This design was run with modified .lib files in place of the original ASAP7 PDK's. Gate delays, capacitances and power were changed (see the excerpt below), so these are not the results of the original ASAP7. The PDK's .lef, .gds and wire RC files are unchanged.

--- src/rtl/iir_pkg.sv ---
// Shared definitions for the time-shared cascaded-biquad IIR engine.
//
// Contents:
//   state_t           engine sequencer states (IDLE, MAC, WB, OUT)
//   K_B0..K_A2        coefficient slot within a section (address = s*5 + k)
//   N_COEF_PER_SECT   number of coefficients per biquad section
//   DEF_FRAC          default number of coefficient fractional bits (Q2.14)
//   unity_coef()      pass-through coefficient value (1.0) for a given FRAC
//
// Optional feature macro used by the design: IIR_SATURATE_EN.
package iir_pkg;

    typedef enum logic [1:0] {
        IDLE = 2'd0,
        MAC  = 2'd1,
        WB   = 2'd2,
        OUT  = 2'd3
    } state_t;

    localparam logic [2:0] K_B0 = 3'd0;
    localparam logic [2:0] K_B1 = 3'd1;
    localparam logic [2:0] K_B2 = 3'd2;
    localparam logic [2:0] K_A1 = 3'd3;
    localparam logic [2:0] K_A2 = 3'd4;

    localparam int N_COEF_PER_SECT = 5;
    localparam int DEF_FRAC        = 14;

    // 1.0 in the coefficient fixed-point format; b0 resets to this value.
    function automatic int unity_coef(input int frac);
        return 1 << frac;
    endfunction

endpackage

--- src/rtl/iir_cascade_engine_if.sv ---
// Sample/coefficient bus of the IIR cascade engine.
//
// Signals:
//   xin, in_ch, in_valid / in_ready   sample input handshake
//   clear_state                       zero all filter state (honoured when idle)
//   coef_we, coef_addr, coef_data     coefficient write port (index s*5+k)
//   yout, out_ch, out_valid           filtered sample, one-cycle valid pulse
//
// Modports: master = sample source / controller, slave = the engine.
interface iir_cascade_engine_if #(
    parameter int DATA_W = 16,
    parameter int COEF_W = 16,
    parameter int N_SECT = 4,
    parameter int N_CH   = 2
);
    localparam int CH_W   = (N_CH > 1) ? $clog2(N_CH) : 1;
    localparam int ADDR_W = $clog2(5 * N_SECT);

    logic signed [DATA_W-1:0] xin;
    logic        [CH_W-1:0]   in_ch;
    logic                     in_valid;
    logic                     in_ready;
    logic                     clear_state;
    logic                     coef_we;
    logic        [ADDR_W-1:0] coef_addr;
    logic signed [COEF_W-1:0] coef_data;
    logic signed [DATA_W-1:0] yout;
    logic        [CH_W-1:0]   out_ch;
    logic                     out_valid;

    modport master (
        output xin, in_ch, in_valid, clear_state, coef_we, coef_addr, coef_data,
        input  in_ready, yout, out_ch, out_valid
    );

    modport slave (
        input  xin, in_ch, in_valid, clear_state, coef_we, coef_addr, coef_data,
        output in_ready, yout, out_ch, out_valid
    );

endinterface

--- src/rtl/iir_mac.sv ---
// Multiply-accumulate datapath shared by all sections and channels.
//
// Ports:
//   clk30x, rst   clock and asynchronous active-low reset
//   clear         zero the accumulator (start of a section)
//   en            accumulate one product this cycle
//   sub           subtract the product instead of adding (feedback terms)
//   coef, data    multiplier operands
//   y             rounded, scaled section result taken from the accumulator
//
// IIR_SATURATE_EN defined: y is clamped to the DATA_W range; otherwise it wraps.
module iir_mac #(
    parameter int DATA_W = 16,
    parameter int COEF_W = 16,
    parameter int FRAC   = 14,
    parameter int ACC_W  = DATA_W + COEF_W + 4
) (
    input  logic                     clk30x,
    input  logic                     rst,
    input  logic                     clear,
    input  logic                     en,
    input  logic                     sub,
    input  logic signed [COEF_W-1:0] coef,
    input  logic signed [DATA_W-1:0] data,
    output logic signed [DATA_W-1:0] y
);
    localparam int PROD_W = COEF_W + DATA_W;
    localparam logic signed [ACC_W-1:0] HALF_LSB = {{(ACC_W-FRAC){1'b0}}, 1'b1, {(FRAC-1){1'b0}}};

    logic signed [PROD_W-1:0] prod;
    logic signed [ACC_W-1:0]  prod_ext;
    logic signed [ACC_W-1:0]  acc_q, acc_d;
    logic signed [ACC_W-1:0]  rounded;

    assign prod     = coef * data;
    assign prod_ext = {{(ACC_W-PROD_W){prod[PROD_W-1]}}, prod};

    always_comb begin
        acc_d = acc_q;
        if (clear) begin
            acc_d = '0;
        end else if (en) begin
            acc_d = sub ? (acc_q - prod_ext) : (acc_q + prod_ext);
        end
    end

    always_ff @(posedge clk30x or negedge rst) begin
        if (!rst) begin
            acc_q <= '0;
        end else begin
            acc_q <= acc_d;
        end
    end

    // Round half up, then drop the fractional bits with an arithmetic shift.
    assign rounded = acc_q + HALF_LSB;

`ifdef IIR_SATURATE_EN
    localparam logic signed [ACC_W-1:0] Y_MAX = {{(ACC_W-DATA_W+1){1'b0}}, {(DATA_W-1){1'b1}}};
    localparam logic signed [ACC_W-1:0] Y_MIN = {{(ACC_W-DATA_W+1){1'b1}}, {(DATA_W-1){1'b0}}};
    logic signed [ACC_W-1:0] shifted;

    always_comb begin
        shifted = rounded >>> FRAC;
        if (shifted > Y_MAX) begin
            y = {1'b0, {(DATA_W-1){1'b1}}};
        end else if (shifted < Y_MIN) begin
            y = {1'b1, {(DATA_W-1){1'b0}}};
        end else begin
            y = shifted[DATA_W-1:0];
        end
    end
`else
    assign y = DATA_W'(rounded >>> FRAC);
`endif

endmodule

--- src/rtl/iir_cascade_engine.sv ---
// Time-shared cascaded direct-form-I biquad IIR engine.
//
// One MAC walks N_SECT sections per accepted sample: 5 MAC cycles plus one
// write-back cycle per section, then one OUT cycle that loads the registered
// outputs (out_valid appears 6*N_SECT+1 cycles after the accept edge).
//
// Ports:
//   clk30x   clock, rising edge
//   rst      asynchronous active-low reset
//   bus      iir_cascade_engine_if.slave (sample in/out, clear, coefficient port)
//
// Optional feature macro: IIR_SATURATE_EN (saturate section results in iir_mac).
import iir_pkg::*;

module iir_cascade_engine #(
    parameter int DATA_W = 16,
    parameter int COEF_W = 16,
    parameter int FRAC   = DEF_FRAC,
    parameter int N_SECT = 4,
    parameter int N_CH   = 2,
    parameter int ACC_W  = DATA_W + COEF_W + 4
) (
    input  logic                  clk30x,
    input  logic                  rst,
    iir_cascade_engine_if.slave   bus
);
    localparam int CH_W   = (N_CH > 1) ? $clog2(N_CH) : 1;
    localparam int SECT_W = (N_SECT > 1) ? $clog2(N_SECT) : 1;
    localparam int N_COEF = N_COEF_PER_SECT * N_SECT;
    localparam int ADDR_W = $clog2(N_COEF);
    localparam logic [ADDR_W-1:0]     N_COEF_A  = ADDR_W'(N_COEF);
    localparam logic [SECT_W-1:0]     LAST_SECT = SECT_W'(N_SECT - 1);
    localparam logic signed [COEF_W-1:0] UNITY  = COEF_W'(unity_coef(FRAC));

    state_t                   state_q, state_d;
    logic        [2:0]        k_q, k_d;
    logic        [SECT_W-1:0] s_q, s_d;
    logic        [CH_W-1:0]   ch_q, ch_d;
    logic signed [DATA_W-1:0] x_q, x_d;
    logic                     idle_q, idle_d;
    logic signed [DATA_W-1:0] yout_q, yout_d;
    logic        [CH_W-1:0]   out_ch_q, out_ch_d;
    logic                     out_valid_q, out_valid_d;

    logic signed [COEF_W-1:0] coef_q [N_COEF];
    logic signed [COEF_W-1:0] coef_d [N_COEF];
    logic signed [DATA_W-1:0] x1_q [N_CH][N_SECT];
    logic signed [DATA_W-1:0] x1_d [N_CH][N_SECT];
    logic signed [DATA_W-1:0] x2_q [N_CH][N_SECT];
    logic signed [DATA_W-1:0] x2_d [N_CH][N_SECT];
    logic signed [DATA_W-1:0] y1_q [N_CH][N_SECT];
    logic signed [DATA_W-1:0] y1_d [N_CH][N_SECT];
    logic signed [DATA_W-1:0] y2_q [N_CH][N_SECT];
    logic signed [DATA_W-1:0] y2_d [N_CH][N_SECT];

    logic                     mac_clear, mac_en, mac_sub;
    logic signed [COEF_W-1:0] mac_coef;
    logic signed [DATA_W-1:0] mac_data;
    logic signed [DATA_W-1:0] y_wb;
    logic        [ADDR_W-1:0] cidx;
    logic        [CH_W-1:0]   in_ch_ok;
    logic                     accept;

    // Out-of-range channel numbers fall back to channel 0; only needed when
    // the channel field can encode more values than there are channels.
    if ((1 << CH_W) > N_CH) begin : g_ch_clip
        assign in_ch_ok = (bus.in_ch < CH_W'(N_CH)) ? bus.in_ch : '0;
    end else begin : g_ch_pass
        assign in_ch_ok = bus.in_ch;
    end

    // clear_state wins over a sample offered in the same idle cycle.
    assign bus.in_ready  = idle_q & ~bus.clear_state;
    assign accept        = bus.in_valid & bus.in_ready;
    assign bus.yout      = yout_q;
    assign bus.out_ch    = out_ch_q;
    assign bus.out_valid = out_valid_q;

    // Operand select for the current tap; feedback taps are subtracted.
    assign cidx     = ADDR_W'(N_COEF_PER_SECT * int'(s_q) + int'(k_q));
    assign mac_coef = coef_q[cidx];

    always_comb begin
        mac_sub  = 1'b0;
        mac_data = x_q;
        case (k_q)
            K_B1:    mac_data = x1_q[ch_q][s_q];
            K_B2:    mac_data = x2_q[ch_q][s_q];
            K_A1: begin
                mac_data = y1_q[ch_q][s_q];
                mac_sub  = 1'b1;
            end
            K_A2: begin
                mac_data = y2_q[ch_q][s_q];
                mac_sub  = 1'b1;
            end
            default: mac_data = x_q;
        endcase
    end

    iir_mac #(
        .DATA_W (DATA_W),
        .COEF_W (COEF_W),
        .FRAC   (FRAC),
        .ACC_W  (ACC_W)
    ) u_mac (
        .clk30x (clk30x),
        .rst    (rst),
        .clear  (mac_clear),
        .en     (mac_en),
        .sub    (mac_sub),
        .coef   (mac_coef),
        .data   (mac_data),
        .y      (y_wb)
    );

    // Sequencer: x_q carries the current section input and, after the last
    // write-back, the final result that OUT copies to yout.
    always_comb begin
        state_d     = state_q;
        k_d         = k_q;
        s_d         = s_q;
        ch_d        = ch_q;
        x_d         = x_q;
        idle_d      = idle_q;
        yout_d      = yout_q;
        out_ch_d    = out_ch_q;
        out_valid_d = 1'b0;
        coef_d      = coef_q;
        x1_d        = x1_q;
        x2_d        = x2_q;
        y1_d        = y1_q;
        y2_d        = y2_q;
        mac_clear   = 1'b0;
        mac_en      = 1'b0;

        // Coefficients only change between samples.
        if (idle_q && bus.coef_we && (bus.coef_addr < N_COEF_A)) begin
            coef_d[bus.coef_addr] = bus.coef_data;
        end

        case (state_q)
            IDLE: begin
                if (bus.clear_state) begin
                    for (int c = 0; c < N_CH; c++) begin
                        for (int s = 0; s < N_SECT; s++) begin
                            x1_d[c][s] = '0;
                            x2_d[c][s] = '0;
                            y1_d[c][s] = '0;
                            y2_d[c][s] = '0;
                        end
                    end
                end else if (accept) begin
                    x_d       = bus.xin;
                    ch_d      = in_ch_ok;
                    s_d       = '0;
                    k_d       = K_B0;
                    mac_clear = 1'b1;
                    idle_d    = 1'b0;
                    state_d   = MAC;
                end
            end
            MAC: begin
                mac_en = 1'b1;
                if (k_q == K_A2) begin
                    k_d     = K_B0;
                    state_d = WB;
                end else begin
                    k_d = k_q + 3'd1;
                end
            end
            WB: begin
                x2_d[ch_q][s_q] = x1_q[ch_q][s_q];
                x1_d[ch_q][s_q] = x_q;
                y2_d[ch_q][s_q] = y1_q[ch_q][s_q];
                y1_d[ch_q][s_q] = y_wb;
                x_d             = y_wb;
                mac_clear       = 1'b1;
                if (s_q == LAST_SECT) begin
                    state_d = OUT;
                end else begin
                    s_d     = s_q + 1'b1;
                    state_d = MAC;
                end
            end
            OUT: begin
                yout_d      = x_q;
                out_ch_d    = ch_q;
                out_valid_d = 1'b1;
                idle_d      = 1'b1;
                state_d     = IDLE;
            end
            default: state_d = IDLE;
        endcase
    end

    // Reset aborts any sample in flight and restores pass-through coefficients.
    always_ff @(posedge clk30x or negedge rst) begin
        if (!rst) begin
            state_q     <= IDLE;
            k_q         <= '0;
            s_q         <= '0;
            ch_q        <= '0;
            x_q         <= '0;
            idle_q      <= 1'b1;
            yout_q      <= '0;
            out_ch_q    <= '0;
            out_valid_q <= 1'b0;
            for (int i = 0; i < N_COEF; i++) begin
                coef_q[i] <= ((i % N_COEF_PER_SECT) == int'(K_B0)) ? UNITY : '0;
            end
            for (int c = 0; c < N_CH; c++) begin
                for (int s = 0; s < N_SECT; s++) begin
                    x1_q[c][s] <= '0;
                    x2_q[c][s] <= '0;
                    y1_q[c][s] <= '0;
                    y2_q[c][s] <= '0;
                end
            end
        end else begin
            state_q     <= state_d;
            k_q         <= k_d;
            s_q         <= s_d;
            ch_q        <= ch_d;
            x_q         <= x_d;
            idle_q      <= idle_d;
            yout_q      <= yout_d;
            out_ch_q    <= out_ch_d;
            out_valid_q <= out_valid_d;
            coef_q      <= coef_d;
            x1_q        <= x1_d;
            x2_q        <= x2_d;
            y1_q        <= y1_d;
            y2_q        <= y2_d;
        end
    end

endmodule

--- src/flat_wrapper.sv ---
// flat-port wrapper written by rule: the top's interface ports become plain ports
module iir_cascade_engine_flat 
#(
    parameter int DATA_W = 16,
    parameter int COEF_W = 16,
    parameter int FRAC   = DEF_FRAC,
    parameter int N_SECT = 4,
    parameter int N_CH   = 2,
    parameter int ACC_W  = DATA_W + COEF_W + 4
)
  (clk30x, rst, bus_xin, bus_in_ch, bus_in_valid, bus_clear_state, bus_coef_we, bus_coef_addr, bus_coef_data, bus_in_ready, bus_yout, bus_out_ch, bus_out_valid);
  iir_cascade_engine_if #(.DATA_W(DATA_W), .COEF_W(COEF_W), .N_SECT(N_SECT), .N_CH(N_CH)) bus_i ();
  input  logic clk30x;
  input  logic rst;
  input wire logic [$bits(bus_i.xin)-1:0] bus_xin;
  input wire logic [$bits(bus_i.in_ch)-1:0] bus_in_ch;
  input wire logic [$bits(bus_i.in_valid)-1:0] bus_in_valid;
  input wire logic [$bits(bus_i.clear_state)-1:0] bus_clear_state;
  input wire logic [$bits(bus_i.coef_we)-1:0] bus_coef_we;
  input wire logic [$bits(bus_i.coef_addr)-1:0] bus_coef_addr;
  input wire logic [$bits(bus_i.coef_data)-1:0] bus_coef_data;
  output wire logic [$bits(bus_i.in_ready)-1:0] bus_in_ready;
  output wire logic [$bits(bus_i.yout)-1:0] bus_yout;
  output wire logic [$bits(bus_i.out_ch)-1:0] bus_out_ch;
  output wire logic [$bits(bus_i.out_valid)-1:0] bus_out_valid;
  assign bus_i.xin = bus_xin;
  assign bus_i.in_ch = bus_in_ch;
  assign bus_i.in_valid = bus_in_valid;
  assign bus_i.clear_state = bus_clear_state;
  assign bus_i.coef_we = bus_coef_we;
  assign bus_i.coef_addr = bus_coef_addr;
  assign bus_i.coef_data = bus_coef_data;
  assign bus_in_ready = bus_i.in_ready;
  assign bus_yout = bus_i.yout;
  assign bus_out_ch = bus_i.out_ch;
  assign bus_out_valid = bus_i.out_valid;
  iir_cascade_engine #(.DATA_W(DATA_W), .COEF_W(COEF_W), .FRAC(FRAC), .N_SECT(N_SECT), .N_CH(N_CH), .ACC_W(ACC_W)) u_core (.clk30x(clk30x), .rst(rst), .bus(bus_i));
endmodule
--- config.mk ---
export PLATFORM = asap7
export DESIGN_NAME = iir_cascade_engine_flat
export DESIGN_NICKNAME = d
export VERILOG_FILES = /design/src/rtl/iir_pkg.sv /design/src/rtl/iir_cascade_engine_if.sv /design/src/rtl/iir_mac.sv /design/src/rtl/iir_cascade_engine.sv /design/src/flat_wrapper.sv
export SDC_FILE = /design/constraint.sdc
export NUM_CORES = 2
export LEC_CHECK = 0
export BC_NLDM_LIB_FILES = /design/modified/asap7sc7p5t_AO_RVT_FF_nldm_211120.lib /design/modified/asap7sc7p5t_INVBUF_RVT_FF_nldm_220122.lib /design/modified/asap7sc7p5t_OA_RVT_FF_nldm_211120.lib /design/modified/asap7sc7p5t_SIMPLE_RVT_FF_nldm_211120.lib /design/modified/asap7sc7p5t_SEQ_RVT_FF_nldm_220123.lib
export CAP_MARGIN = 10
export CORE_ASPECT_RATIO = 0.7
export CORE_MARGIN = 2.5
export CORE_UTILIZATION = 45
export CORNER = BC
export DETAILED_ROUTE_END_ITERATION = 7
export DONT_BUFFER_PORTS = 1
export GPL_TIMING_DRIVEN = 0
export PLACE_DENSITY = 0.69
export SLEW_MARGIN = 10
export SYNTH_ARGS = -nofsm -noshare
export SYNTH_HDL_FRONTEND = slang
export SYNTH_SLANG_ARGS = --single-unit
--- constraint.sdc ---
# times in ps, capacitances in fF
create_clock -name clk30x -period 2630 [get_ports clk30x]
set_input_delay 394.5 -clock clk30x [delete_from_list [all_inputs] [get_ports clk30x]]
set_output_delay 394.5 -clock clk30x [all_outputs]
set_load 1 [all_outputs]
--- asap7_excerpts/config.mk ---
# Excerpt of asap7/config.mk
# The design's config.mk overrides what is set with ?=.
export DONT_USE_CELLS          = *x1p*_ASAP7* *xp*_ASAP7*
export DONT_USE_CELLS          += SDF* ICG*
export PLACE_DENSITY ?= 0.60
export MIN_ROUTING_LAYER       ?= M2
export MIN_CLK_ROUTING_LAYER   ?= M4
export MAX_ROUTING_LAYER       ?= M7
--- asap7_excerpts/tech.lef ---
# Excerpt of asap7/lef/asap7_tech_1x_201209.lef
LAYER M2
  TYPE ROUTING ;
  DIRECTION HORIZONTAL ;
  WIDTH 0.018 ;
  PITCH 0.045 0.036 ;
END M2
LAYER M3
  TYPE ROUTING ;
  DIRECTION VERTICAL ;
  PITCH 0.036 ;
  WIDTH 0.018 ;
END M3
LAYER M4
  TYPE ROUTING ;
  DIRECTION HORIZONTAL ;
  PITCH 0.048 ;
  WIDTH 0.024 ;
END M4
LAYER M5
  TYPE ROUTING ;
  DIRECTION VERTICAL ;
  PITCH 0.048 ;
  WIDTH 0.024 ;
END M5
LAYER M6
  TYPE ROUTING ;
  DIRECTION HORIZONTAL ;
  PITCH 0.064 ;
  WIDTH 0.032 ;
END M6
LAYER M7
  TYPE ROUTING ;
  DIRECTION VERTICAL ;
  PITCH 0.064 ;
  WIDTH 0.032 ;
  TYPE ROUTING ;
  DIRECTION VERTICAL ;
END M7
# Excerpt of asap7/lef/asap7sc7p5t_28_R_1x_220121a.lef
SITE asap7sc7p5t
  CLASS CORE ;
  SIZE 0.054 BY 0.270 ;
END asap7sc7p5t
--- asap7_excerpts/setRC.tcl ---
# Excerpt of asap7/setRC.tcl
# kohm/um and fF/um, for estimates until the routed wires are extracted.
set_layer_rc -layer M2 -resistance 4.62311E-02 -capacitance 1.84542E-01
set_layer_rc -layer M3 -resistance 3.63251E-02 -capacitance 1.53955E-01
set_layer_rc -layer M4 -resistance 2.03083E-02 -capacitance 1.89434E-01
set_layer_rc -layer M5 -resistance 1.93005E-02 -capacitance 1.71593E-01
set_layer_rc -layer M6 -resistance 1.18619E-02 -capacitance 1.76146E-01
set_layer_rc -layer M7 -resistance 1.25311E-02 -capacitance 1.47030E-01
set_wire_rc -signal -resistance 3.23151E-02 -capacitance 1.73323E-01
set_wire_rc -clock -resistance 5.13971E-02 -capacitance 1.44549E-01
--- asap7_excerpts/modified/cells.lib ---
/* Modified .lib (not the original ASAP7 values) */
/* Excerpt of the modified library that the flow read. Cells: for some kinds of gate, the type with
   the most total area after synthesis. It also covers part of the worst setup path after synthesis.
   Delay tables are given for some arcs of that path, cut to the rows and columns near its slews and
   loads. Where several tables fit an arc's edges, the slowest sets its delay; tables that set no
   delay on this path are left out. The other tables are samples, cut to their first index points.
   All files have the units and conditions of the first. Other cells, attributes and tables are
   omitted. */
/* /design/modified/asap7sc7p5t_AO_RVT_FF_nldm_211120.lib (modified) */
library (asap7sc7p5t_AO_RVT_FF_nldm_211120) {
  delay_model : table_lookup;
  capacitive_load_unit (1,ff);
  leakage_power_unit : "1pW";
  time_unit : "1ps";
  voltage_unit : "1V";
  nom_voltage : 0.77;
  lu_table_template (delay_template_7x7_x1) {
    variable_1 : input_net_transition;
    variable_2 : total_output_net_capacitance;
  }
  power_lut_template (power_template_7x7_x1) {
    variable_1 : input_transition_time;
    variable_2 : total_output_net_capacitance;
  }
  cell (AO21x1_ASAP7_75t_R) {
    area : 0.08748;
    leakage_power () {
      value : 80.3748;
    }
    pin (Y) {
      direction : output;
      function : "(A1 * A2) + (B)";
      max_capacitance : 46.08;
      timing () {
        related_pin : "A1";
        timing_sense : positive_unate;
        timing_type : combinational;
        cell_rise (delay_template_7x7_x1) {
          index_1 ("5, 10");
          index_2 ("0.72, 1.44");
          values ( \
            "16.7355, 19.8228", \
            "17.9271, 21.0195" \
          );
        }
      }
      internal_power () {
        related_pin : "B";
        when : "(!A1 * !A2)";
        rise_power (power_template_7x7_x1) {
          index_1 ("5, 10");
          index_2 ("0.72, 1.44");
          values ( \
            "0.104633, 0.109555", \
            "0.0996089, 0.103659" \
          );
        }
      }
    }
    pin (A1) {
      direction : input;
      capacitance : 0.458806;
    }
    pin (A2) {
      direction : input;
      capacitance : 0.469288;
    }
    pin (B) {
      direction : input;
      capacitance : 0.469503;
    }
  }
}
/* /design/modified/asap7sc7p5t_INVBUF_RVT_FF_nldm_220122.lib (modified) */
library (asap7sc7p5t_INVBUF_RVT_FF_nldm_211120) {
  lu_table_template (delay_template_7x7_x1) {
    variable_1 : input_net_transition;
    variable_2 : total_output_net_capacitance;
  }
  cell (BUFx2_ASAP7_75t_R) {
    area : 0.0729;
    leakage_power () {
      value : 85.239;
    }
    pin (Y) {
      direction : output;
      function : "A";
      max_capacitance : 92.16;
    }
    pin (A) {
      direction : input;
      capacitance : 0.496256;
    }
  }
  cell (BUFx6f_ASAP7_75t_R) {
    area : 0.1458;
    pin (Y) {
      direction : output;
      function : "A";
      max_capacitance : 184.32;
      timing () {
        related_pin : "A";
        timing_sense : positive_unate;
        timing_type : combinational;
        cell_fall (delay_template_7x7_x1) {
          index_1 ("10, 20, 40");
          index_2 ("5.76, 11.52");
          values ( \
            "13.6355, 16.148", \
            "16.4571, 18.9235", \
            "20.5569, 23.1377" \
          );
        }
      }
    }
    pin (A) {
      direction : input;
      capacitance : 1.14652;
    }
  }
  cell (INVx1_ASAP7_75t_R) {
    area : 0.04374;
    leakage_power () {
      value : 26.7453;
    }
    pin (Y) {
      direction : output;
      function : "!A";
      max_capacitance : 46.08;
      timing () {
        related_pin : "A";
        timing_sense : negative_unate;
        timing_type : combinational;
        cell_rise (delay_template_7x7_x1) {
          index_1 ("5, 10, 20");
          index_2 ("0.72, 1.44, 2.88");
          values ( \
            "7.67061, 10.5873, 16.2985", \
            "9.85347, 13.0709, 18.7564", \
            "12.9426, 17.2164, 23.9507" \
          );
        }
      }
    }
    pin (A) {
      direction : input;
      capacitance : 0.717902;
    }
  }
}
/* /design/modified/asap7sc7p5t_OA_RVT_FF_nldm_211120.lib (modified) */
library (asap7sc7p5t_OA_RVT_FF_nldm_211120) {
  lu_table_template (delay_template_7x7_x1) {
    variable_1 : input_net_transition;
    variable_2 : total_output_net_capacitance;
  }
  power_lut_template (power_template_7x7_x1) {
    variable_1 : input_transition_time;
    variable_2 : total_output_net_capacitance;
  }
  cell (OA33x2_ASAP7_75t_R) {
    area : 0.1458;
    pin (Y) {
      direction : output;
      function : "(A1 * B1) + (A1 * B2) + (A1 * B3) + (A2 * B1) + (A2 * B2) + (A2 * B3) + (A3 * B1) + (A3 * B2) + (A3 * B3)";
      max_capacitance : 92.16;
      timing () {
        related_pin : "B1";
        timing_sense : positive_unate;
        timing_type : combinational;
        when : "(A1 * !A2 * !A3 * !B2 * !B3)";
        cell_fall (delay_template_7x7_x1) {
          index_1 ("10, 20");
          index_2 ("1.44, 2.88");
          values ( \
            "33.6309, 37.753", \
            "35.5709, 39.691" \
          );
        }
      }
    }
    pin (A1) {
      direction : input;
      capacitance : 0.607458;
    }
    pin (A2) {
      direction : input;
      capacitance : 0.576877;
    }
    pin (A3) {
      direction : input;
      capacitance : 0.644219;
    }
    pin (B1) {
      direction : input;
      capacitance : 0.643479;
    }
    pin (B2) {
      direction : input;
      capacitance : 0.623083;
    }
    pin (B3) {
      direction : input;
      capacitance : 0.681328;
    }
  }
  cell (OAI21x1_ASAP7_75t_R) {
    area : 0.11664;
    leakage_power () {
      value : 41.2086;
    }
    pin (Y) {
      direction : output;
      function : "(!A1 * !A2) + (!B)";
      max_capacitance : 46.08;
      internal_power () {
        related_pin : "B";
        when : "(!A1 * A2)";
        rise_power (power_template_7x7_x1) {
          index_1 ("5, 10");
          index_2 ("0.72, 1.44, 2.88");
          values ( \
            "0.412465, 0.42044, 0.431532", \
            "0.402909, 0.407722, 0.417891" \
          );
        }
      }
    }
    pin (A1) {
      direction : input;
      capacitance : 1.30117;
    }
    pin (A2) {
      direction : input;
      capacitance : 1.13287;
    }
    pin (B) {
      direction : input;
      capacitance : 1.44783;
    }
  }
}
/* /design/modified/asap7sc7p5t_SIMPLE_RVT_FF_nldm_211120.lib (modified) */
library (asap7sc7p5t_SIMPLE_RVT_FF_nldm_250407) {
  lu_table_template (delay_template_7x7) {
    variable_1 : input_net_transition;
    variable_2 : total_output_net_capacitance;
  }
  cell (AND2x2_ASAP7_75t_R) {
    area : 0.08748;
    cell_leakage_power : 50.2642;
    leakage_power () {
      value : 50.2642;
    }
    pin (Y) {
      direction : output;
      function : "(A * B)";
      max_capacitance : 92.16;
    }
    pin (A) {
      direction : input;
      capacitance : 0.486353;
    }
    pin (B) {
      direction : input;
      capacitance : 0.496229;
    }
  }
  cell (AND3x1_ASAP7_75t_R) {
    area : 0.08748;
    pin (Y) {
      direction : output;
      function : "(A * B * C)";
      max_capacitance : 46.08;
      timing () {
        related_pin : "A";
        timing_sense : positive_unate;
        timing_type : combinational;
        cell_fall (delay_template_7x7) {
          index_1 ("10, 20");
          index_2 ("1.44, 2.88");
          values ( \
            "17.5053, 21.9568", \
            "20.6534, 25.1808" \
          );
        }
      }
    }
    pin (A) {
      direction : input;
      capacitance : 0.561857;
    }
    pin (B) {
      direction : input;
      capacitance : 0.526704;
    }
    pin (C) {
      direction : input;
      capacitance : 0.555059;
    }
  }
  cell (FAx1_ASAP7_75t_R) {
    area : 0.20412;
    cell_leakage_power : 82.8951;
    leakage_power () {
      value : 82.8951;
    }
    pin (CON) {
      direction : output;
      function : "(!A * !B) + (!A * !CI) + (!B * !CI)";
      max_capacitance : 46.08;
      timing () {
        related_pin : "CI";
        timing_sense : negative_unate;
        timing_type : combinational;
        when : "(!A * B)";
        cell_rise (delay_template_7x7) {
          index_1 ("5, 10");
          index_2 ("1.44, 2.88");
          values ( \
            "16.3156, 23.4325", \
            "17.6791, 24.8471" \
          );
        }
      }
    }
    pin (SN) {
      direction : output;
      function : "(A * B * !CI) + (A * !B * CI) + (!A * B * CI) + (!A * !B * !CI)";
      max_capacitance : 46.08;
    }
    pin (A) {
      direction : input;
      capacitance : 1.47116;
    }
    pin (B) {
      direction : input;
      capacitance : 1.61423;
    }
    pin (CI) {
      direction : input;
      capacitance : 1.18893;
    }
  }
  cell (NAND2x1_ASAP7_75t_R) {
    area : 0.08748;
    cell_leakage_power : 68.6414;
    leakage_power () {
      value : 68.6414;
    }
    pin (Y) {
      direction : output;
      function : "(!A) + (!B)";
      max_capacitance : 46.08;
      timing () {
        related_pin : "A";
        timing_sense : negative_unate;
        timing_type : combinational;
        cell_rise (delay_template_7x7) {
          index_1 ("5, 10");
          index_2 ("0.72, 1.44");
          values ( \
            "10.3141, 12.9771", \
            "12.494, 15.1729" \
          );
        }
      }
    }
    pin (A) {
      direction : input;
      capacitance : 0.733706;
    }
    pin (B) {
      direction : input;
      capacitance : 0.734774;
    }
  }
  cell (NOR2x1_ASAP7_75t_R) {
    area : 0.08748;
    cell_leakage_power : 22.9365;
    leakage_power () {
      value : 22.9365;
    }
    pin (Y) {
      direction : output;
      function : "(!A * !B)";
      max_capacitance : 46.08;
      timing () {
        related_pin : "A";
        timing_sense : negative_unate;
        timing_type : combinational;
        cell_rise (delay_template_7x7) {
          index_1 ("5, 10, 20");
          index_2 ("0.72, 1.44");
          values ( \
            "5.97205, 7.63477", \
            "7.04476, 8.76055", \
            "8.42676, 10.4725" \
          );
        }
      }
    }
    pin (A) {
      direction : input;
      capacitance : 1.00228;
    }
    pin (B) {
      direction : input;
      capacitance : 1.01585;
    }
  }
  cell (OR3x1_ASAP7_75t_R) {
    area : 0.08748;
    cell_leakage_power : 70.6225;
    leakage_power () {
      value : 70.6225;
    }
    pin (Y) {
      direction : output;
      function : "(A) + (B) + (C)";
      max_capacitance : 46.08;
    }
    pin (A) {
      direction : input;
      capacitance : 0.529493;
    }
    pin (B) {
      direction : input;
      capacitance : 0.496681;
    }
    pin (C) {
      direction : input;
      capacitance : 0.523477;
    }
  }
  cell (OR4x1_ASAP7_75t_R) {
    area : 0.10206;
    pin (Y) {
      direction : output;
      function : "(A) + (B) + (C) + (D)";
      max_capacitance : 46.08;
      timing () {
        related_pin : "C";
        timing_sense : positive_unate;
        timing_type : combinational;
        cell_fall (delay_template_7x7) {
          index_1 ("20, 40, 80");
          index_2 ("0.72, 1.44");
          values ( \
            "33.2057, 36.6443", \
            "36.7759, 40.3445", \
            "42.3504, 46.0117" \
          );
        }
      }
    }
    pin (A) {
      direction : input;
      capacitance : 0.532113;
    }
    pin (B) {
      direction : input;
      capacitance : 0.497052;
    }
    pin (C) {
      direction : input;
      capacitance : 0.495991;
    }
    pin (D) {
      direction : input;
      capacitance : 0.510659;
    }
  }
  cell (TIEHIx1_ASAP7_75t_R) {
    area : 0.04374;
    cell_leakage_power : 0.78701;
    leakage_power () {
      value : 0.78701;
    }
    pin (H) {
      direction : output;
      function : "1";
    }
  }
  cell (XNOR2x1_ASAP7_75t_R) {
    area : 0.17496;
    pin (Y) {
      direction : output;
      function : "(A * B) + (!A * !B)";
      max_capacitance : 46.08;
      timing () {
        related_pin : "B";
        timing_sense : positive_unate;
        timing_type : combinational;
        when : "A";
        cell_fall (delay_template_7x7) {
          index_1 ("10, 20");
          index_2 ("1.44, 2.88");
          values ( \
            "21.398, 25.5737", \
            "25.3139, 29.4916" \
          );
        }
      }
    }
    pin (A) {
      direction : input;
      capacitance : 1.26092;
    }
    pin (B) {
      direction : input;
      capacitance : 1.27443;
    }
  }
  cell (XNOR2x2_ASAP7_75t_R) {
    area : 0.16038;
    cell_leakage_power : 140.472;
    leakage_power () {
      value : 140.472;
    }
    pin (Y) {
      direction : output;
      function : "(A * B) + (!A * !B)";
      max_capacitance : 92.16;
    }
    pin (A) {
      direction : input;
      capacitance : 0.81168;
    }
    pin (B) {
      direction : input;
      capacitance : 0.760755;
    }
  }
}
/* /design/modified/asap7sc7p5t_SEQ_RVT_FF_nldm_220123.lib (modified) */
library (asap7sc7p5t_SEQ_RVT_FF_nldm_220123) {
  lu_table_template (delay_template_7x7) {
    variable_1 : input_net_transition;
    variable_2 : total_output_net_capacitance;
  }
  power_lut_template (passive_power_template_7x1) {
    variable_1 : input_transition_time;
  }
  cell (DFFASRHQNx1_ASAP7_75t_R) {
    area : 0.37908;
    leakage_power () {
      value : 148.723;
    }
    pin (QN) {
      direction : output;
      function : "IQN";
      max_capacitance : 46.08;
      timing () {
        related_pin : "CLK";
        timing_sense : non_unate;
        timing_type : rising_edge;
        cell_fall (delay_template_7x7) {
          index_1 ("5, 10, 20");
          index_2 ("0.72, 1.44");
          values ( \
            "59.8967, 66.3227", \
            "62.4095, 68.8438", \
            "67.0052, 73.4292" \
          );
        }
      }
    }
    pin (CLK) {
      direction : input;
      capacitance : 0.407553;
      internal_power () {
        when : "(!D * !RESETN * !SETN * !QN)";
        rise_power (passive_power_template_7x1) {
          index_1 ("5, 10, 20");
          values ( \
            "0.34119, 0.336253, 0.331471" \
          );
        }
      }
    }
    pin (D) {
      direction : input;
      capacitance : 0.504977;
    }
    pin (RESETN) {
      direction : input;
      capacitance : 0.650356;
    }
    pin (SETN) {
      direction : input;
      capacitance : 0.943213;
    }
    ff (IQN,IQNN) {
      clear : "!SETN";
      clocked_on : "CLK";
      next_state : "!D";
      preset : "!RESETN";
    }
  }
}
# results with the modified .lib
# Yosys cells after proc, flatten, opt, wreduce, memory -nomap -nowiden
# Cells that the tools add are included.
[classes] add_sub_neg=6 mul=2 order_cmp=8 n_eq_ne=13 muxes=72 bitwise_logic=7 n_reduce_logical=18
[op_table] operator="$pmux 128 s2" n=4
[op_table] operator="$mux 64" n=13
[op_table] operator="$bwmux 128" n=4
[op_table] operator="$bwmux 320" n=1
[op_table] operator="$mux 16" n=14
[op_table] operator="$bmux 16 s2" n=4
[op_table] operator="$mux 128" n=1
[op_table] operator="$mux 36" n=3
[op_table] operator="$bmux 16 s5" n=1
[op_table] operator="$demux 16 s5" n=1
[op_table] operator="$demux 64 s1" n=1
[op_table] operator="$pmux 16 s4" n=1
[op_table] operator="$add 36x32->36" n=1
[op_table] operator="$sub 36x32->36" n=1
[op_table] operator="$demux 16 s2" n=1
[op_table] operator="$mul 16x16->32" n=1
[op_table] operator="$pmux 16 s2" n=1
[op_table] operator="$add 30x15->30 const B" n=1
[op_table] operator="$reduce_and 3->1" n=5
[op_table] operator="$mux 2" n=7
[op_table] operator="$ge 6x6->1 const B" n=2
[op_table] operator="$not 5->6" n=2
[op_table] operator="$mux 3" n=3
[op_table] operator="$pmux 2 s4" n=1
[op_table] operator="31 further kinds" n=52
[word_totals] ff_bits=911 inputBits=43 out_inout_bits=19 word_cells=188

# Logic depth before layout (Yosys ltp)
[logic_depth] word_depth=13 depth_mapped=54 depth_no_buf=42

# Cells and area by module
# From an unflattened synthesis, not the netlist that was laid out.
[unflattened] cells_unflattened=6193 hier_area_um2=868.720
[modules_own_cells] module="iir_cascade_engine" instances=1 cells_each=4334 area_per_inst_um2=662.092 seq_area_each_um2=331.695
[modules_own_cells] module="iir_mac" instances=1 cells_each=1859 area_per_inst_um2=206.628 seq_area_each_um2=11.372

# Worst setup path before layout
# Ideal clock, no wire load.
[synth_timing] path_type="reg-to-reg" startpoint="reg u_core.s_q[0]" endpoint="reg u_core.u_mac.acc_q[29]" setup_ps=26.9 arrival_ps=1357.9 required_ps=2603.1 slack_ps=1245.2 stages_incl_launch_ff=48 n_path_buf=13 synth_period_minus_slack_ps=1384.8 path_cell_list="DFFASRHQNx1 -> BUFx4f -> BUFx6f -> BUFx3 -> BUFx2 -> BUFx2 -> OR2x2 -> FAx1 -> BUFx2 -> BUFx2 -> BUFx2 -> BUFx2 -> BUFx2 -> BUFx2 -> BUFx2 -> BUFx2 -> OA211x2 -> OA21x2 -> (+12 left out) -> OR2x2 -> OA21x2 -> XNOR2x2 -> AND3x1 -> NAND2x1 -> OR4x1 -> OR4x1 -> OR5x1 -> OR5x1 -> OR4x1 -> AND3x1 -> XNOR2x1 -> OR2x2 -> OR3x1 -> OA211x2 -> OA33x2 -> XNOR2x1 -> OAI22x1"
[synth_via] elab_chain_len=11 elab_cells_between_ends=26 classes_between="add/sub (3); mul (2); mux (19); bitwise (2)"
[synth_lines] element="start, declared" line_no="iir_cascade_engine.sv:37" rtl="logic [SECT_W-1:0] s_q, s_d;"
[synth_lines] element="start signal, assigned" line_no="iir_cascade_engine.sv:202" rtl="s_q <= '0;"
[synth_lines] element="start signal, assigned" line_no="iir_cascade_engine.sv:223" rtl="s_q <= s_d;"
[synth_lines] element="$mul 3x2->5" line_no="iir_cascade_engine.sv:80" rtl="assign cidx = ADDR_W'(N_COEF_PER_SECT * int'(s_q) + int'(k_q));"
[synth_lines] element="$add 5x4->5" line_no="iir_cascade_engine.sv:80"
[synth_lines] element="$not 5->6 (implied by the code)" line_no="iir_cascade_engine.sv:81" rtl="assign mac_coef = coef_q[cidx];"
[synth_lines] element="$bmux 16 s5" line_no="iir_cascade_engine.sv:81"
[synth_lines] element="$mux 16 (implied by the code) (2 in a row)" line_no="iir_cascade_engine.sv:81"
[synth_lines] element="$mul 16x16->32 *" line_no="iir_mac.sv:35" rtl="assign prod = coef * data;"
[synth_lines] element="$add 36x32->36 / $sub 36x32->36 (equally long branches)" line_no="iir_mac.sv:43" rtl="acc_d = sub ? (acc_q - prod_ext) : (acc_q + prod_ext);"
[synth_lines] element="$mux 36 *" line_no="iir_mac.sv:43"
[synth_lines] element="$mux 36 *" line_no="iir_mac.sv:42" rtl="end else if (en) begin"
[synth_lines] element="$mux 36 *" line_no="iir_mac.sv:40" rtl="if (clear) begin"
[synth_lines] element="end signal, assigned" line_no="iir_mac.sv:49" rtl="acc_q <= '0;"
[synth_lines] element="end signal, assigned" line_no="iir_mac.sv:51" rtl="acc_q <= acc_d;"
[synth_lines] element="end, declared" line_no="iir_mac.sv:32" rtl="logic signed [ACC_W-1:0] acc_q, acc_d;"
# Mark *: on every way between the ends. The rest lies on a longest branch, timed or not. The select of a mux whose other input is x is not followed.
# A chain may end at the register's enable or synchronous reset.

# Worst setup path in the final report
# Same ends and word-level chain as after synthesis.

# Cells and area after synthesis, for the excerpt's cell types
[synth_cells_by_type] cell="DFFASRHQNx1" n=905 area_um2=343.067
[synth_cells_by_type] cell="OAI21x1" n=467 area_um2=54.471
[synth_cells_by_type] cell="AO21x1" n=550 area_um2=48.114
[synth_cells_by_type] cell="FAx1" n=234 area_um2=47.764
[synth_cells_by_type] cell="BUFx2" n=539 area_um2=39.293
[synth_cells_by_type] cell="OR3x1" n=448 area_um2=39.191
[synth_cells_by_type] cell="NOR2x1" n=381 area_um2=33.330
[synth_cells_by_type] cell="AND2x2" n=351 area_um2=30.705
[synth_cells_by_type] cell="NAND2x1" n=274 area_um2=23.970
[synth_cells_by_type] cell="INVx1" n=524 area_um2=22.920
[synth_cells_by_type] cell="XNOR2x2" n=141 area_um2=22.614
[synth_cells_by_type] cell="AND3x1" n=138 area_um2=12.072
[synth_cells_by_type] cell="OR4x1" n=45 area_um2=4.593
[synth_cells_by_type] cell="XNOR2x1" n=6 area_um2=1.050
[synth_cells_by_type] cell="OA33x2" n=5 area_um2=0.729
[synth_cells_by_type] cell="BUFx6f" n=3 area_um2=0.437
[synth_cells_by_type] cell="TIEHIx1" n=1 area_um2=0.044
[synth_cells_by_type] cell="types not in the excerpt (33)" n=1112 area_um2=138.874
[synth_cells_by_type] cell="all cells" n=6124 area_um2=863.238

# Slew, load and delay along the worst setup path after synthesis
# Ideal clock, no wire load.
[synth_path_start] path_type="reg-to-reg" launch_clk_at_ps=0.0
[synth_path_arcs] cell="DFFASRHQNx1" pins="CLK -> QN" edge_in_out="rise -> fall" in_slew_ps=0.0 load_cap_fF=0.94 cell_delay_ps=59.3
[synth_path_arcs] cell="BUFx4f" pins="A -> Y" edge_in_out="fall -> fall" in_slew_ps=25.9 load_cap_fF=6.29 cell_delay_ps=19.5
[synth_path_arcs] cell="BUFx6f" pins="A -> Y" edge_in_out="fall -> fall" in_slew_ps=10.7 load_cap_fF=7.56 cell_delay_ps=14.6
[synth_path_arcs] cell="BUFx3" pins="A -> Y" edge_in_out="fall -> fall" in_slew_ps=9.0 load_cap_fF=6.01 cell_delay_ps=16.4
[synth_path_arcs] cell="BUFx2" pins="A -> Y" edge_in_out="fall -> fall" in_slew_ps=12.0 load_cap_fF=5.61 cell_delay_ps=19.5
[synth_path_arcs] cell="BUFx2" pins="A -> Y" edge_in_out="fall -> fall" in_slew_ps=15.4 load_cap_fF=6.89 cell_delay_ps=21.9
[synth_path_arcs] cell="OR2x2" pins="A -> Y" edge_in_out="fall -> fall" in_slew_ps=18.3 load_cap_fF=1.19 cell_delay_ps=23.1
[synth_path_arcs] cell="FAx1" pins="CI -> CON" edge_in_out="fall -> rise" in_slew_ps=9.0 load_cap_fF=2.30 cell_delay_ps=21.7
[synth_path_arcs] cell="FAx1" pins="CON -> SN" edge_in_out="rise -> fall" in_slew_ps=43.9 load_cap_fF=1.21 cell_delay_ps=16.0
[synth_path_arcs] cell="BUFx2" pins="A -> Y" edge_in_out="fall -> fall" in_slew_ps=28.1 load_cap_fF=5.92 cell_delay_ps=24.0
[synth_path_arcs] cell="BUFx2" pins="A -> Y" edge_in_out="fall -> fall" in_slew_ps=16.5 load_cap_fF=5.68 cell_delay_ps=20.9
[synth_path_arcs] cell="BUFx2" pins="A -> Y" edge_in_out="fall -> fall" in_slew_ps=15.6 load_cap_fF=4.96 cell_delay_ps=19.8
[synth_path_arcs] cell="(+26 left out)"
[synth_path_arcs] cell="OR4x1" pins="D -> Y" edge_in_out="fall -> fall" in_slew_ps=15.2 load_cap_fF=3.50 cell_delay_ps=43.6
[synth_path_arcs] cell="OR5x1" pins="D -> Y" edge_in_out="fall -> fall" in_slew_ps=28.5 load_cap_fF=0.98 cell_delay_ps=43.1
[synth_path_arcs] cell="OR5x1" pins="E -> Y" edge_in_out="fall -> fall" in_slew_ps=15.5 load_cap_fF=3.61 cell_delay_ps=52.3
[synth_path_arcs] cell="OR4x1" pins="C -> Y" edge_in_out="fall -> fall" in_slew_ps=32.4 load_cap_fF=1.06 cell_delay_ps=37.1
[synth_path_arcs] cell="AND3x1" pins="A -> Y" edge_in_out="fall -> fall" in_slew_ps=14.4 load_cap_fF=2.64 cell_delay_ps=22.6
[synth_path_arcs] cell="XNOR2x1" pins="B -> Y" edge_in_out="fall -> fall" in_slew_ps=19.2 load_cap_fF=1.81 cell_delay_ps=26.1
[synth_path_arcs] cell="OR2x2" pins="A -> Y" edge_in_out="fall -> fall" in_slew_ps=20.4 load_cap_fF=1.05 cell_delay_ps=23.3
[synth_path_arcs] cell="OR3x1" pins="C -> Y" edge_in_out="fall -> fall" in_slew_ps=8.7 load_cap_fF=0.45 cell_delay_ps=23.3
[synth_path_arcs] cell="OA211x2" pins="B -> Y" edge_in_out="fall -> fall" in_slew_ps=8.7 load_cap_fF=1.46 cell_delay_ps=33.5
[synth_path_arcs] cell="OA33x2" pins="B1 -> Y" edge_in_out="fall -> fall" in_slew_ps=14.1 load_cap_fF=1.26 cell_delay_ps=33.9
[synth_path_arcs] cell="XNOR2x1" pins="A -> Y" edge_in_out="fall -> fall" in_slew_ps=14.5 load_cap_fF=1.16 cell_delay_ps=22.1
[synth_path_arcs] cell="OAI22x1" pins="B1 -> Y" edge_in_out="fall -> rise" in_slew_ps=14.5 load_cap_fF=0.50 cell_delay_ps=13.2
[synth_path_end] arrival_ps=1357.9 required_ps=2603.1 slack_ps=1245.2

# results with the modified .lib
==> flow_metrics.py <==
metrics = {
    "logic_synthesis": {
        "synth_top_flop_cell": "DFFASRHQNx1",
        "async_reset_ff_share_pct": 100,
        "synthesis.yosys.warnings": 1,
        "synthDistinctLibCells": 50,
        "synth-seq-cells": 905,
        "syn_inst": 6124,
        "sequential_cell_area_fraction_in_the_yosys_report_pct": 39.7,
        "synthesis.area_um2": 863,
        "postSynthAreaPerCell_um2": 0.141,
    },
    "clock_tree": {
        "gates_resized_cts_repair": 0,
        "cts.sinks": 905,
        "clockRootBuffer": "BUFx16f",
        "postCtsSetupBuffers": 0,
        "clock_latency_ps": 73,
        "clock_transition_time_at_the_flip_flop_clock_pins_of_the_worst_setup_and_hold_paths_ps": 15,
        "number_of_buffers_created_by_cts": 46,
        "tritoncts": "done",
        "ctsHtreeMaxLevel": 2,
        "ctsLongestPathBuffers": 3,
        "cts_hold_buffers": 0,
    },
    "critical_path": {
        "worstPathBufferInverterCount": 16,
        "critical_path_peak_fanout": 10,
        "worst_path_dominant_cell_family": "buffers and inverters",
        "worst-endpoint-required_ps": 2669,
        "cp_slowest_cell": "DFFASRHQNx1",
        "cp_slowest_stage_delay_ps": 83,
        "timing.critical_path.to_type": "flip-flop",
        "start_kind": "flip-flop",
        "worst_ep_arrival_time_ps": 1669,
        "criticalPathCategory": "reg -> reg",
        "timing.critical_path.mode_cell": "BUFx2",
        "reg2reg_slack_ps": 1000,
    },
    "floorplan": {
        "die_y_um": 41.6,
        "boundaryPins": 62,
        "row_count": 134,
        "floorplan.die.width_um": 57.3,
        "total_die_area_mm2": 0.00239,
        "initial_core_util_pct": 45.6,
        "floorplan.core_area_mm2": 0.00189,
    },
    "finish": {
        "count_of_placed_standard_cells_in_the_final_layout_fillers_left_out": 7525,
        "syn2layout_area_growth_pct": 9.36,
        "fillerInstances": 9507,
        "antennaDiodeCount": 0,
        "fin_nets": 7361,
        "final_layout_size_suffix_gt1_share_pct": 27.1,
        "final_design_area_no_fill_um2": 944,
    },
    "detailed_routing": {
        "totalWireLength_um": 27100,
        "vias": 66998,
        "post_drt_wl_per_cell_um": 3.60,
        "drt_first_pass_iters": 5,
        "drc": 0,
        "ant_nets": 0,
        "first_iter_violations": 2010,
        "avgViaCountPerCell": 8.90,
    },
    "sta": {
        "timing.final.hold_violations": 0,
        "final.setup_skew_ps": 14.1,
        "relSlewSlack_pct": -53.6,
        "setup_tns_ps": 0,
        "setup_repair_after_global_routing_missed_its_margin": "false",
        "worst-slew-pin-transition_ps": 491,
        "setup_viol": 0,
        "holdWs_ps": 63.3,
        "final_min_period_over_clock_period_pct": 62.0,
        "max_freq_mhz": 614,
        "post-route-min-period_ps": 1630,
        "slew_viol_final": 128,
    },
    "status": {
        "outcome": "finished with violations",
        "violated_checks": "slew limit",
    },
    "placement": {
        "portBuffers": 0,
        "dp_hpwl_um": 20200,
        "post-place-cells": 7436,
        "gp_congestion": 0.677,
        "placed_area_um2": 916,
    },
    "global_route": {
        "grt_pass1_vias": 56257,
        "grt_first_pass_wirelength_um": 38000,
        "groute.usage.overall_pct": 13.0,
        "grt.overflow.total": 0,
        "largest_net_degree_at_the_start_of_global_routing": 234,
    },
    "min_path": {
        "min-delay-path-class": "reg -> reg",
    },
    "job": {
        "drv.max_cap_violation_count": 0,
    },
}
-- cells by family after synthesis --
group | share of synthesized area [%]
AO/OA/AOI/OAI | 24.0
XOR/XNOR | 3.86
adder cells (fa/ha/maj) | 6.22
buffers and inverters | 7.44
flip-flops | 39.7
other | 0.00507
AND/OR/NAND/NOR | 18.8
-- registers in the layout, indices dropped and copies added (netlist names), 2 cells and up --
name / flops
u_core.y1_q: 128
u_core.y2_q: 128
u_core.u_mac.acc_q: 30
u_core.x1_q: 128
u_core.k_q: 3
u_core.x_q: 16
u_core.x2_q: 128
u_core.coef_q: 320
u_core.bus.yout: 16
u_core.state_q: 2
u_core.s_q: 2
-- through the flow --
step / worst slack (ps) / util [%]
after floorplan: 1245 / -
after global placement: 1047 / 48.4
after detailed placement: 1037 / 48.5
after CTS: 1028 / 49.8
after global routing: 963 / 49.9
final: 1000 / 49.9
-- layout make-up --
cell class,count,area [µm²],area share (%)
buffer,557,41.1,4.35
timing repair buffer,8,3.38,0.358
inverter,528,23.2,2.45
multi-input combinational,4133,456,48.3
clock inverter,19,2.71,0.287
tie,905,39.6,4.19
clock buffer,66,23.3,2.47
sequential,905,343,36.3
tap,404,11.8,1.25
-- placed cells by master, fill, tap and decap left out, drive strengths merged, types with 72 or more instances in the layout --
cell type,n
AND2,353
AND3,138
AO21,551
BUF,631
DFFASRHQN,905
FA,234
INV,543
NAND2,276
NOR2,381
OA21,300
OA211,84
OA22,165
OAI21,467
OAI22,93
OR2,72
OR3,448
TIEHI,905
XNOR2,147
-- Yosys cell counts (all sizes together), types with 20 or more instances --
library cell	number	area, µm²
AO221	20	2.92
AO32	38	4.43
NAND2	276	24.3
DFFASRHQN	905	343
AOI21	38	4.43
XOR2	60	9.62
XNOR2	147	23.7
OA21	300	30.6
AND3	138	12.1
BUF	557	41.1
FA	234	47.8
OA211	84	9.80
INV	528	23.2
NOR2	381	33.3
AND2	353	31.0
OR4	45	4.59
AND4	55	5.63
OR2	72	6.30
OR3	448	39.2
OAI21	467	54.5
MAJ	45	5.90
OA22	165	24.1
OAI22	93	13.6
AO21	551	48.2
-- layer usage --
| layer | wire (µm) | global-route usage, % |
|---|---|---|
| M6 | 160 | 0.563 |
| M5 | 583 | 1.78 |
| M7 | 0 | 0.00460 |
| M3 | 11200 | 22.0 |
| M4 | 6320 | 9.21 |
| M2 | 8830 | 31.7 |
-- final timing paths --
kind / cells past startpoint / end / from
hold / removal: 1 / u_core.x2_q[9] / u_core.x2_q[9]
min in group asynchronous: 0 / u_core.x1_q[56] / rst
setup / recovery: 49 / u_core.u_mac.acc_q[29] / u_core.s_q[0]
max in group asynchronous: 3 / u_core.u_mac.acc_q[23] / rst
hold reg to reg: 1 / u_core.x2_q[9] / u_core.x2_q[9]
setup reg to reg: 49 / u_core.u_mac.acc_q[29] / u_core.s_q[0]
-- worst register-to-register path, delay by kind of cell (launching register included) --
kind	cells	stage delay (ps)
xor+xnor	5	175
fa+ha+maj	6	239
buf+inv	16	443
compound gates	11	323
simple gates	11	338
flops	1	83
Power is not shown: default switching activity piles up to over one toggle a cycle in this logic, so the estimate is an artifact.
